[src/rtl/sw_debounce.sv]
`default_nettype none
// ============================================================================
// Module  : sw_debounce
// Brief   : Two-flop synchroniser plus per-bit debounce with registered
//           rise/fall/change strobes, feeding the half-adder operand bus.
// Rev     : 1.0
// ============================================================================
module sw_debounce #(
    parameter int N_SW            = 2,
    parameter int DEBOUNCE_CYCLES = 1000000,
    parameter int CNT_W           = 20
) (
    input  logic            clk,
    input  logic            rst_n,
    input  logic [N_SW-1:0] sws_tri_i,
    output logic [N_SW-1:0] sw_db,
    output logic [N_SW-1:0] sw_rise,
    output logic [N_SW-1:0] sw_fall,
    output logic            sw_change
);

    localparam logic [CNT_W-1:0] CNT_LAST = CNT_W'(DEBOUNCE_CYCLES - 1);

    logic [N_SW-1:0] sync1;
    logic [N_SW-1:0] sync2;
    logic [N_SW-1:0] db_next;
    logic [N_SW-1:0] rise_next;
    logic [N_SW-1:0] fall_next;

    always_ff @(posedge clk or negedge rst_n) begin
        if (!rst_n) begin
            sync1 <= '0;
            sync2 <= '0;
        end else begin
            sync1 <= sws_tri_i;
            sync2 <= sync1;
        end
    end

    // Channel state is {sw_db[i], cnt}: cnt == 0 means stable, cnt > 0 pending.
    generate
        for (genvar i = 0; i < N_SW; i++) begin : g_chan
            logic [CNT_W-1:0] cnt;
            logic [CNT_W-1:0] cnt_next;
            logic             accept;

            always_comb begin
                cnt_next = '0;
                accept   = 1'b0;
                if (sync2[i] != sw_db[i]) begin
                    if (cnt == CNT_LAST) begin
                        accept = 1'b1;
                    end else begin
                        cnt_next = cnt + CNT_W'(1);
                    end
                end
            end

            always_ff @(posedge clk or negedge rst_n) begin
                if (!rst_n) begin
                    cnt <= '0;
                end else begin
                    cnt <= cnt_next;
                end
            end

            assign db_next[i]   = accept ? sync2[i] : sw_db[i];
            assign rise_next[i] = accept &  sync2[i];
            assign fall_next[i] = accept & ~sync2[i];
        end
    endgenerate

    always_ff @(posedge clk or negedge rst_n) begin
        if (!rst_n) begin
            sw_db     <= '0;
            sw_rise   <= '0;
            sw_fall   <= '0;
            sw_change <= 1'b0;
        end else begin
            sw_db     <= db_next;
            sw_rise   <= rise_next;
            sw_fall   <= fall_next;
            sw_change <= |{rise_next, fall_next};
        end
    end

endmodule
`default_nettype wire
[config.mk]
export PLATFORM = ihp-sg13g2
export DESIGN_NAME = sw_debounce
export DESIGN_NICKNAME = d
export VERILOG_FILES = /design/src/rtl/sw_debounce.sv
export SDC_FILE = /design/constraint.sdc
export NUM_CORES = 1
export LEC_CHECK = 0
export BUFFER_PORTS_ARGS = -buffer_cell sg13g2_buf_2
export CORE_AREA = 24 24 170 101
export CTS_CLUSTER_SIZE = 6
export DETAILED_ROUTE_END_ITERATION = 12
export DIE_AREA = 0 0 194 125
export PLACE_DENSITY = 0.65
export SLEW_MARGIN = 25
export SYNTH_ARGS = -nofsm -noshare
export SYNTH_HDL_FRONTEND = slang
export SYNTH_SLANG_ARGS = --single-unit
[constraint.sdc]
create_clock -name clk -period 1.2 [get_ports clk]
set_input_delay 0.24 -clock clk [delete_from_list [all_inputs] [get_ports clk]]
set_output_delay 0.24 -clock clk [all_outputs]
set_load 0.02 [all_outputs]
==> results of run 1 <==
==> power breakdown <==
part	switching [uW]	internal, uW	total [uW]
clock	394	564	958
combinational	51.3	28.7	80.0
sequential	10.2	2320	2330
==> state kept, by name, summed over array words and instances, names as in the netlist <==
name / count
sw_fall: 2
sw_db: 2
sync1: 2
sync2: 2
g_chan.cnt: 40
sw_rise: 2
sw_change: 1
==> Yosys cell counts <==
master	instances
nand2_1	14
or4_2	1
nand2b_1	7
buf_1	5
nand3b_1	2
inv_1	8
buf_2	2
or4_1	2
a21oi_1	2
nor2_1	28
o21ai_1	11
nor4_1	10
nor3_1	7
a21o_1	1
and3_1	2
mux2_1	2
or3_1	8
xnor2_1	15
nand3_1	11
buf_4	4
or2_1	5
a221oi_1	9
dfrbpq_1	51
xor2_1	12
nand4_1	11
and4_1	6
and2_1	8
==> per-layer routing <==
layer | global-route usage | vias up | wire (um)
Metal1 | - | 1037 | -
Metal2 | 0.112 | 835 | 4190
Metal3 | 0.0571 | 18 | 2580
Metal4 | 0 | 0 | 90
Metal5 | 0 | - | 0
==> through the flow <==
step	instance area (um2)	setup WS [ns]	util	total power [uW]	hold slack, ns
after floorplan	4510	0.102	-	2380	0.184
after global placement	4830	0.0661	0.461	2430	0.184
after detailed placement	4840	0.0261	0.462	2430	0.184
final	5180	0.0650	0.494	3370	0.153
after global routing	5180	-0.00206	0.494	3470	0.129
after CTS	5080	0.0330	0.484	3390	0.138
==> final timing paths <==
| kind | start | slack [ns] | endpoint |
|---|---|---|---|
| hold reg to reg | sync1[0] | 0.19 | sync2[0] |
| hold / removal | sws_tri_i[0] | 0.15 | sync1[0] |
| max in group asynchronous | rst_n | 0.33 | g_chan[1].cnt[7] |
| setup / recovery | g_chan[0].cnt[6] | 0.06 | g_chan[0].cnt[18] |
| min in group asynchronous | rst_n | 0.29 | g_chan[1].cnt[17] |
| setup reg to reg | g_chan[0].cnt[6] | 0.06 | g_chan[0].cnt[18] |
==> cells by family (layout without fill, tap and decap cells) <==
family | count (synthesis) | count (layout) | share of synthesized area
buffers and inverters | 19 | 86 | 0.0346
flip-flops | 51 | 51 | 0.554
AND/OR/NAND/NOR | 122 | 122 | 0.258
XOR/XNOR | 27 | 27 | 0.0870
multiplexers | 2 | 2 | 0.00805
AO/OA/AOI/OAI | 23 | 23 | 0.0580
==> cell type report <==
cell class                 instances  area (um2)  share of cell area
sequential                        51        2500               0.484
clock inverter                     5        27.2             0.00526
timing repair buffer              64         512              0.0988
clock buffer                       9         212              0.0410
inverter                           8        43.5             0.00841
multi-input combinational        174        1880               0.363
==> what timing repair did <==
item	in CTS	in global routing
setup buffers	0	9
setup endpoints to repair	0	13
resized for setup	0	9
==> flow_summary.yaml, run 1 <==
clock_network:
  cts_max_level: 3
  tritoncts: "built"
  cts-hold-fix-buffers: 0
  clockRootBuffer: "buf_8"
  cts.clk_slew.worst_paths_ns: 0.03
  numClockSinks: 51
  max-clock-path-buffers: 2
  clock_latency_ns: 0.17
  cts_buffers: 9
critical_path:
  reg2reg_depth: 5
  crit_fanout: 6
  worst-setup-path-type: "reg2reg"
  cp_top_family: "simple AND/OR/NAND/NOR gates"
  arrival_ns: 1.16
  slowest_stage: "dfrbpq_1"
  cp-end-kind: "flop"
  cp.required_ns: 1.23
  critical_path_buf_inv_count: 1
  crit_chain: "and4_1 > nand4_1 > buf_2 > or4_1 > a221oi_1"
  path_depth: 5
  start_kind: "flop"
  slowest_delay_ns: 0.22
global_route:
  grt_pass1_wl_um: 11400
  gr-total-overflow: 0
  grt.total_usage: 0.0408
  grt_pass1_vias: 1910
  grt_max_degree: 9
  antenna_found_initial: 0
timing:
  max_clock_freq_mhz: 881
  setup_viol: 0
  finalCritPeriodShare: 0.946
  slew-limit-headroom: 0.894
  worstMarginPinSlew_ns: 0.267
  fin_crit_ns: 1.14
  hold_viol: 0
  drv_fanout: 0
  finClkSkew_ns: 0.00473
  drv_slew: 0
  tns_ns: 0
route:
  drtPass1Iterations: 4
  drtIter0Drc: 113
  via_per_inst: 6.08
  vias: 1890
  wirelength_um: 6860
  wl_per_cell_um: 22.0
  ant_nets: 0
  drc: 0
layout:
  syn2layout_area_growth_pct: 14.9
  diodes: 0
  final_common_cell: "dfrbpq_1"
  nNetsFinal: 312
  layout.cells.non_filler: 311
  final_cell_mix: "dfrbpq_1, buf_1, nor2_1"
  num-fill-cells: 587
  drive_gt1_frac: 0.113
logic_synthesis:
  synth_nets: 248
  postSynthRegisterBits: 51
  syn-instance-count: 244
  ys.warnings.count: 1
  synth-seq-area-share: 0.554
  avgSynthCellArea_um2: 18.5
  yosys.area.top_type_share: 0.554
  syn-cell-area_um2: 4510
  yosys-top-cells-area: "dfrbpq_1, xnor2_1, nor2_1"
  yosysTopAreaCell: "dfrbpq_1"
  yosysUniqueCellTypes: 27
floorplan:
  fp.dieH_um: 125
  die_area_um2: 24300
  fp-row-count: 19
  die_x_um: 194
  core_area_um2: 10500
  ios: 11
  start_util: 0.430
  tap_cells: 0
run:
  maxCapViolCount: 0
hold_path:
  holdPathStages: 1
  hp-class: "in2reg"
place:
  hpwl_um: 5160
  io_buffer_count: 10
  gp_congestion: 0.422
  placed_cells: 288
run_status:
  status: "completed"
power_and_ir_drop:
  ir_drop_mv: 7.53
  powerDensity_nw_per_um2: 651
  p_leak_uw: 0.357
Power figures use the tool's default switching activity.
==> run 2: changes to the inputs <==
--- a/config.mk
+++ b/config.mk
@@ -5,12 +5,13 @@
 export SDC_FILE = /design/constraint.sdc
 export NUM_CORES = 1
 export LEC_CHECK = 0
+export ABC_AREA = 1
 export BUFFER_PORTS_ARGS = -buffer_cell sg13g2_buf_2
-export CORE_AREA = 24 24 170 101
+export CORE_AREA = 24 24 162 97
 export CTS_CLUSTER_SIZE = 6
 export DETAILED_ROUTE_END_ITERATION = 12
-export DIE_AREA = 0 0 194 125
-export PLACE_DENSITY = 0.65
+export DIE_AREA = 0 0 186 121
+export PLACE_DENSITY = 0.66
 export SLEW_MARGIN = 25
 export SYNTH_ARGS = -nofsm -noshare
 export SYNTH_HDL_FRONTEND = slang
==> flow_summary.yaml, run 2 <==
run_status:
  status: "finished, violations left"
  violations: "setup timing"
layout:
  final_common_cell: "buf_1"
  drive_gt1_frac: 0.265
  syn2layout_area_growth_pct: 29.3
  top_register: "g_chan.cnt"
  final_cell_mix: "buf_1, dfrbpq_1, nor2_1"
  largest_register_ffs: 40
  nNetsFinal: 359
  layout.cells.non_filler: 358
  diodes: 0
power_and_ir_drop:
  powerDensity_nw_per_um2: 587
  p_leak_uw: 0.288
  ir_drop_mv: 5.76
  power_uw: 3060
hold_path:
  hp-class: "in2reg"
floorplan:
  die_x_um: 186
  tap_cells: 0
  fp-row-count: 18
  die_area_um2: 22500
  fp.dieH_um: 121
  ios: 11
  core_area_um2: 9370
  start_util: 0.431
place:
  io_buffer_count: 10
  hpwl_um: 4460
  gp_congestion: 0.422
  placed_cells: 304
logic_synthesis:
  syn-cell-area_um2: 4040
  synth-seq-area-share: 0.619
  yosysUniqueCellTypes: 22
  synth_nets: 240
  yosysMostFrequentCell: "dfrbpq_1"
  avgSynthCellArea_um2: 17.1
  yosys-top-cells-count: "dfrbpq_1, nor2_1, inv_1"
  ys.warnings.count: 1
  postSynthRegisterBits: 51
  yosys.area.top_type_share: 0.619
  yosys-top-cells-area: "dfrbpq_1, nor2_1, nor3_1"
  syn-instance-count: 236
  yosysTopAreaCell: "dfrbpq_1"
  ys.flop_type: "dfrbpq_1"
clock_network:
  numClockSinks: 51
  tritoncts: "built"
  clockRootBuffer: "buf_4"
  cts_max_level: 3
  cts.clk_slew.worst_paths_ns: 0.05
  max-clock-path-buffers: 2
  cts_buffers: 9
  clock_latency_ns: 0.23
route:
  via_per_inst: 5.35
  metal4WireLength_um: 186
  ant_nets: 0
  wl_metal2_um: 4120
  vias: 1916
  drc: 0
  wirelength_um: 6720
  wl_per_cell_um: 18.8
  wl_metal3_um: 2380
  drtIter0Drc: 99
  drtPass1Iterations: 4
timing:
  setup_ws_ns: -0.403
  finClkSkew_ns: 0.00452
  fin_crit_ns: 1.60
  slew-limit-headroom: 0.916
  drv_slew: 0
  rsz0062_at_grt: "yes"
  finalCritPeriodShare: 1.34
  drv_fanout: 0
  worstMarginPinSlew_ns: 0.211
  hold_viol: 0
  max_clock_freq_mhz: 624
  setup_viol: 20
global_route:
  grt.total_usage: 0.0413
  antenna_found_initial: 0
  grt_pass1_wl_um: 10800
  grt_max_degree: 9
  grt_pass1_vias: 1897
  gr-total-overflow: 0
critical_path:
  crit_chain: "nand2_2 > nor2b_2 > nand2_2 > nor2b_2 > nand2_2 > nor2b_2 > nand2_2 > nor2b_2 > nand3_1 > nor3_2 > nand3_1 > nor3_2 > buf_2 > nand3_1 > nand2_1 > nor2_1"
  slowest_delay_ns: 0.20
  worst-setup-path-type: "reg2reg"
  crit_fanout: 3
  slowest_stage: "dfrbpq_2"
  cp.required_ns: 1.32
  cp-end-kind: "flop"
  arrival_ns: 1.72
  start_kind: "flop"
run:
  maxCapViolCount: 0
==> run 2: path summary, 6_finish.rpt <==
kind	slack [ns]	depth (start not counted)	from	end
worst max register to register	-0.40	16	g_chan[0].cnt[1]	g_chan[0].cnt[19]
worst min register to register	0.20	0	sync1[1]	sync2[1]
min in group asynchronous	0.24	1	rst_n	g_chan[1].cnt[4]
max in group asynchronous	0.55	3	rst_n	sync2[1]
worst max-delay path	-0.40	16	g_chan[0].cnt[1]	g_chan[0].cnt[19]
worst min-delay path	0.1	1	sws_tri_i[1]	sync1[1]
==> run 2: final cells by class <==
type,instances,area (um2)
Multi-Input combinational cell,145,1450
Clock inverter,5,27.2
Fill cell,496,4150
Clock buffer,9,131
Sequential cell,51,2510
Inverter,38,229
Timing Repair Buffer,110,875
==> run 2: worst max-delay path, delay by kind of cell, from the launching register on <==
family	cells	cell delay, ns
buf+inv	1	0.11
flops	1	0.20
simple gates	15	1.17
==> run 2: kinds of logic (layout without fill, tap and decap cells) <==
group / count (synthesis) / count (layout) / synth area share
simple gates: 137 / 137 / 0.305
flops: 51 / 51 / 0.619
buf+inv: 40 / 162 / 0.0549
compound gates: 6 / 6 / 0.0135
xor+xnor: 2 / 2 / 0.00719
==> run 2: report_power, final <==
| part | switching [uW] | internal (uW) |
|---|---|---|
| logic | 58.6 | 38.0 |
| clock network | 359 | 289 |
| registers | 7.04 | 2310 |
==> run 2: repair_timing <==
item                       CTS  global route
gates resized for setup     21            39
setup endpoints to repair   15            30
setup buffers               33            31
pin swaps                    3            18
hold buffers                 0             0
==> run 2: through the flow <==
stage	utilization	hold WS, ns	worst slack [ns]	cell area [um2]	setup TNS (ns)
6_report	0.557	0.0964	-0.403	5220	-4.47
5_1_grt	0.557	0.0631	-0.534	5220	-7.37
4_1_cts	0.534	0.0791	-0.320	5000	-3.97
3_5_place_dp	0.488	0.184	-0.324	4570	-2.95
3_3_place_gp	0.488	0.184	-0.264	4570	-2.13
2_1_floorplan	-	0.184	-0.382	4040	-2.94
==> run 2: per-layer routing <==
layer   vias up  share of wire  track usage
Metal5        -         0.0039            0
Metal4        2          0.028            0
Metal2      840           0.61        0.114
Metal1     1044              -            -
Metal3       30           0.35       0.0580
==> run 3: changes to the inputs <==
==> constraint.sdc (replaced) <==
create_clock -name clk -period 1.9 [get_ports clk]
set_input_delay 0.38 -clock clk [delete_from_list [all_inputs] [get_ports clk]]
set_output_delay 0.38 -clock clk [all_outputs]
set_load 0.02 [all_outputs]
==> flow_summary.yaml, run 3 (synthesis gave the netlist of run 2 again) <==
floorplan:
  tap_cells: 0
  die_area_um2: 22500
  fp.dieH_um: 121
  start_util: 0.431
  fp-row-count: 18
  core_area_um2: 9370
  ios: 11
  die_x_um: 186
power_and_ir_drop:
  ir_drop_mv: 3.64
  power.share.clock: 0.214
  power_uw: 1910
  p_leak_uw: 0.319
  internal_power_uw: 1650
  power.share.combinational: 0.021
  p_switching_uw: 261
  p_sw_frac: 0.137
  seq_power_share: 0.764
  powerDensity_nw_per_um2: 422
timing:
  drv_slew: 0
  finalCritPeriodShare: 0.958
  hold_viol: 0
  slew-limit-headroom: 0.868
  setup_viol: 0
  rsz0062_at_grt: "yes"
  fin_crit_ns: 1.82
  drv_fanout: 0
  finClkSkew_ns: 0.00594
  worstMarginPinSlew_ns: 0.332
  whs_ns: 0.192
  tns_ns: 0
  max_clock_freq_mhz: 549
layout:
  syn2layout_area_growth_pct: 12.3
  nNetsFinal: 294
  layout.cells.non_filler: 293
  num-fill-cells: 554
  diodes: 0
  largest_register_ffs: 40
  final_cell_mix: "nor2_1, dfrbpq_1, inv_1"
  drive_gt1_frac: 0.143
  top_register: "g_chan.cnt"
  fin_area_um2: 4530
  final_common_cell: "nor2_1"
clock_network:
  cts.clk_slew.worst_paths_ns: 0.05
  tritoncts: "built"
  cts-hold-fix-buffers: 0
  clock_latency_ns: 0.23
  max-clock-path-buffers: 2
  numClockSinks: 51
  cts_max_level: 3
  clockRootBuffer: "buf_4"
  cts_buffers: 9
global_route:
  grt_pass1_vias: 1605
  grt.total_usage: 0.0346
  antenna_found_initial: 0
  grt_pass1_wl_um: 9120
  gr-total-overflow: 0
  grt_max_degree: 9
route:
  vias: 1677
  wl_per_cell_um: 19.6
  drtPass1Iterations: 4
  ant_nets: 0
  drtIter0Drc: 70
  wirelength_um: 5740
  via_per_inst: 5.72
  drc: 0
critical_path:
  start_kind: "flop"
  cp.required_ns: 2.00
  arrival_ns: 1.92
  worst-setup-path-type: "reg2reg"
  cp-end-kind: "flop"
  crit_fanout: 5
place:
  hpwl_um: 3950
  gp_congestion: 0.422
  io_buffer_count: 10
  placed_cells: 254
  place_area_um2: 4180
hold_path:
  hp-class: "reg2reg"
run:
  maxCapViolCount: 0
run_status:
  status: "completed"
-- run 3: cell types whose count changed in the layout (fill, tap and decap cells not counted), moves of 12 or more --
cell,before,now
buf_1,84,34
nor2_1,38,50
buf_2,24,11
nor2_2,13,1
-- run 3: through the flow --
stage	utilization	setup WS, ns
5_1_grt	0.484	-0.0699
3_5_place_dp	0.446	0.0352
6_report	0.484	0.0791
4_1_cts	0.463	0.0141
2_1_floorplan	-	0.309
3_3_place_gp	0.446	0.132
-- run 3: cell type report --
| cell class | instances | area (um2) | area share |
|---|---|---|---|
| clock buffers | 9 | 131 | 0.0288 |
| multi-input cells | 145 | 1320 | 0.290 |
| clock inverters | 5 | 27.2 | 0.00600 |
| inverters | 38 | 207 | 0.0456 |
| flip-flops and latches | 51 | 2510 | 0.553 |
| repair buffers | 45 | 347 | 0.0765 |
-- run 3: timing repair --
item,CTS,global route
endpoints found under the setup margin,0,6
setup buffers,0,25
resized for setup,0,5
-- run 3: worst max-delay path, stage by stage, from the launching register on --
cell	delay (ns)
dfrbpq_2	0.20
nand2_2	0.06
nor2b_2	0.07
nand2_2	0.06
nor2b_2	0.08
nand2_2	0.07
nor2b_2	0.08
nand2_2	0.06
nor2b_2	0.08
nand3_1	0.15
nor3_2	0.16
nand3_1	0.18
nor3_2	0.19
buf_2	0.12
o21ai_1	0.06
nor2_1	0.08
-- run 3: path summary, 6_finish.rpt --
check | startpoint | end | slack (ns) | cells past startpoint
min in group asynchronous | rst_n | g_chan[0].cnt[16] | 0.35 | 1
max in group asynchronous | rst_n | g_chan[0].cnt[9] | 1.01 | 3
setup reg to reg | g_chan[0].cnt[1] | g_chan[0].cnt[17] | 0.08 | 15
hold reg to reg | sync1[0] | sync2[0] | 0.19 | 0
hold / removal | sync1[0] | sync2[0] | 0.19 | 0
setup / recovery | g_chan[0].cnt[1] | g_chan[0].cnt[17] | 0.08 | 15
-- run 3: layer usage --
metal   vias up  routed length [um]  GRT usage
Metal1      920                   -          -
Metal4        0                  41          0
Metal2      743                3470     0.0926
Metal3       14                2230     0.0511
Metal5        -                   0          0
-- run 3: power by group through the flow --
stage	Combinational [uW]	Clock, uW	Sequential (uW)
2_1_floorplan	15.1	0	1480
3_3_place_gp	37.4	0	1480
3_5_place_dp	37.7	0	1480
4_1_cts	38.1	423	1460
5_1_grt	47.0	464	1460
6_report	41.0	410	1460
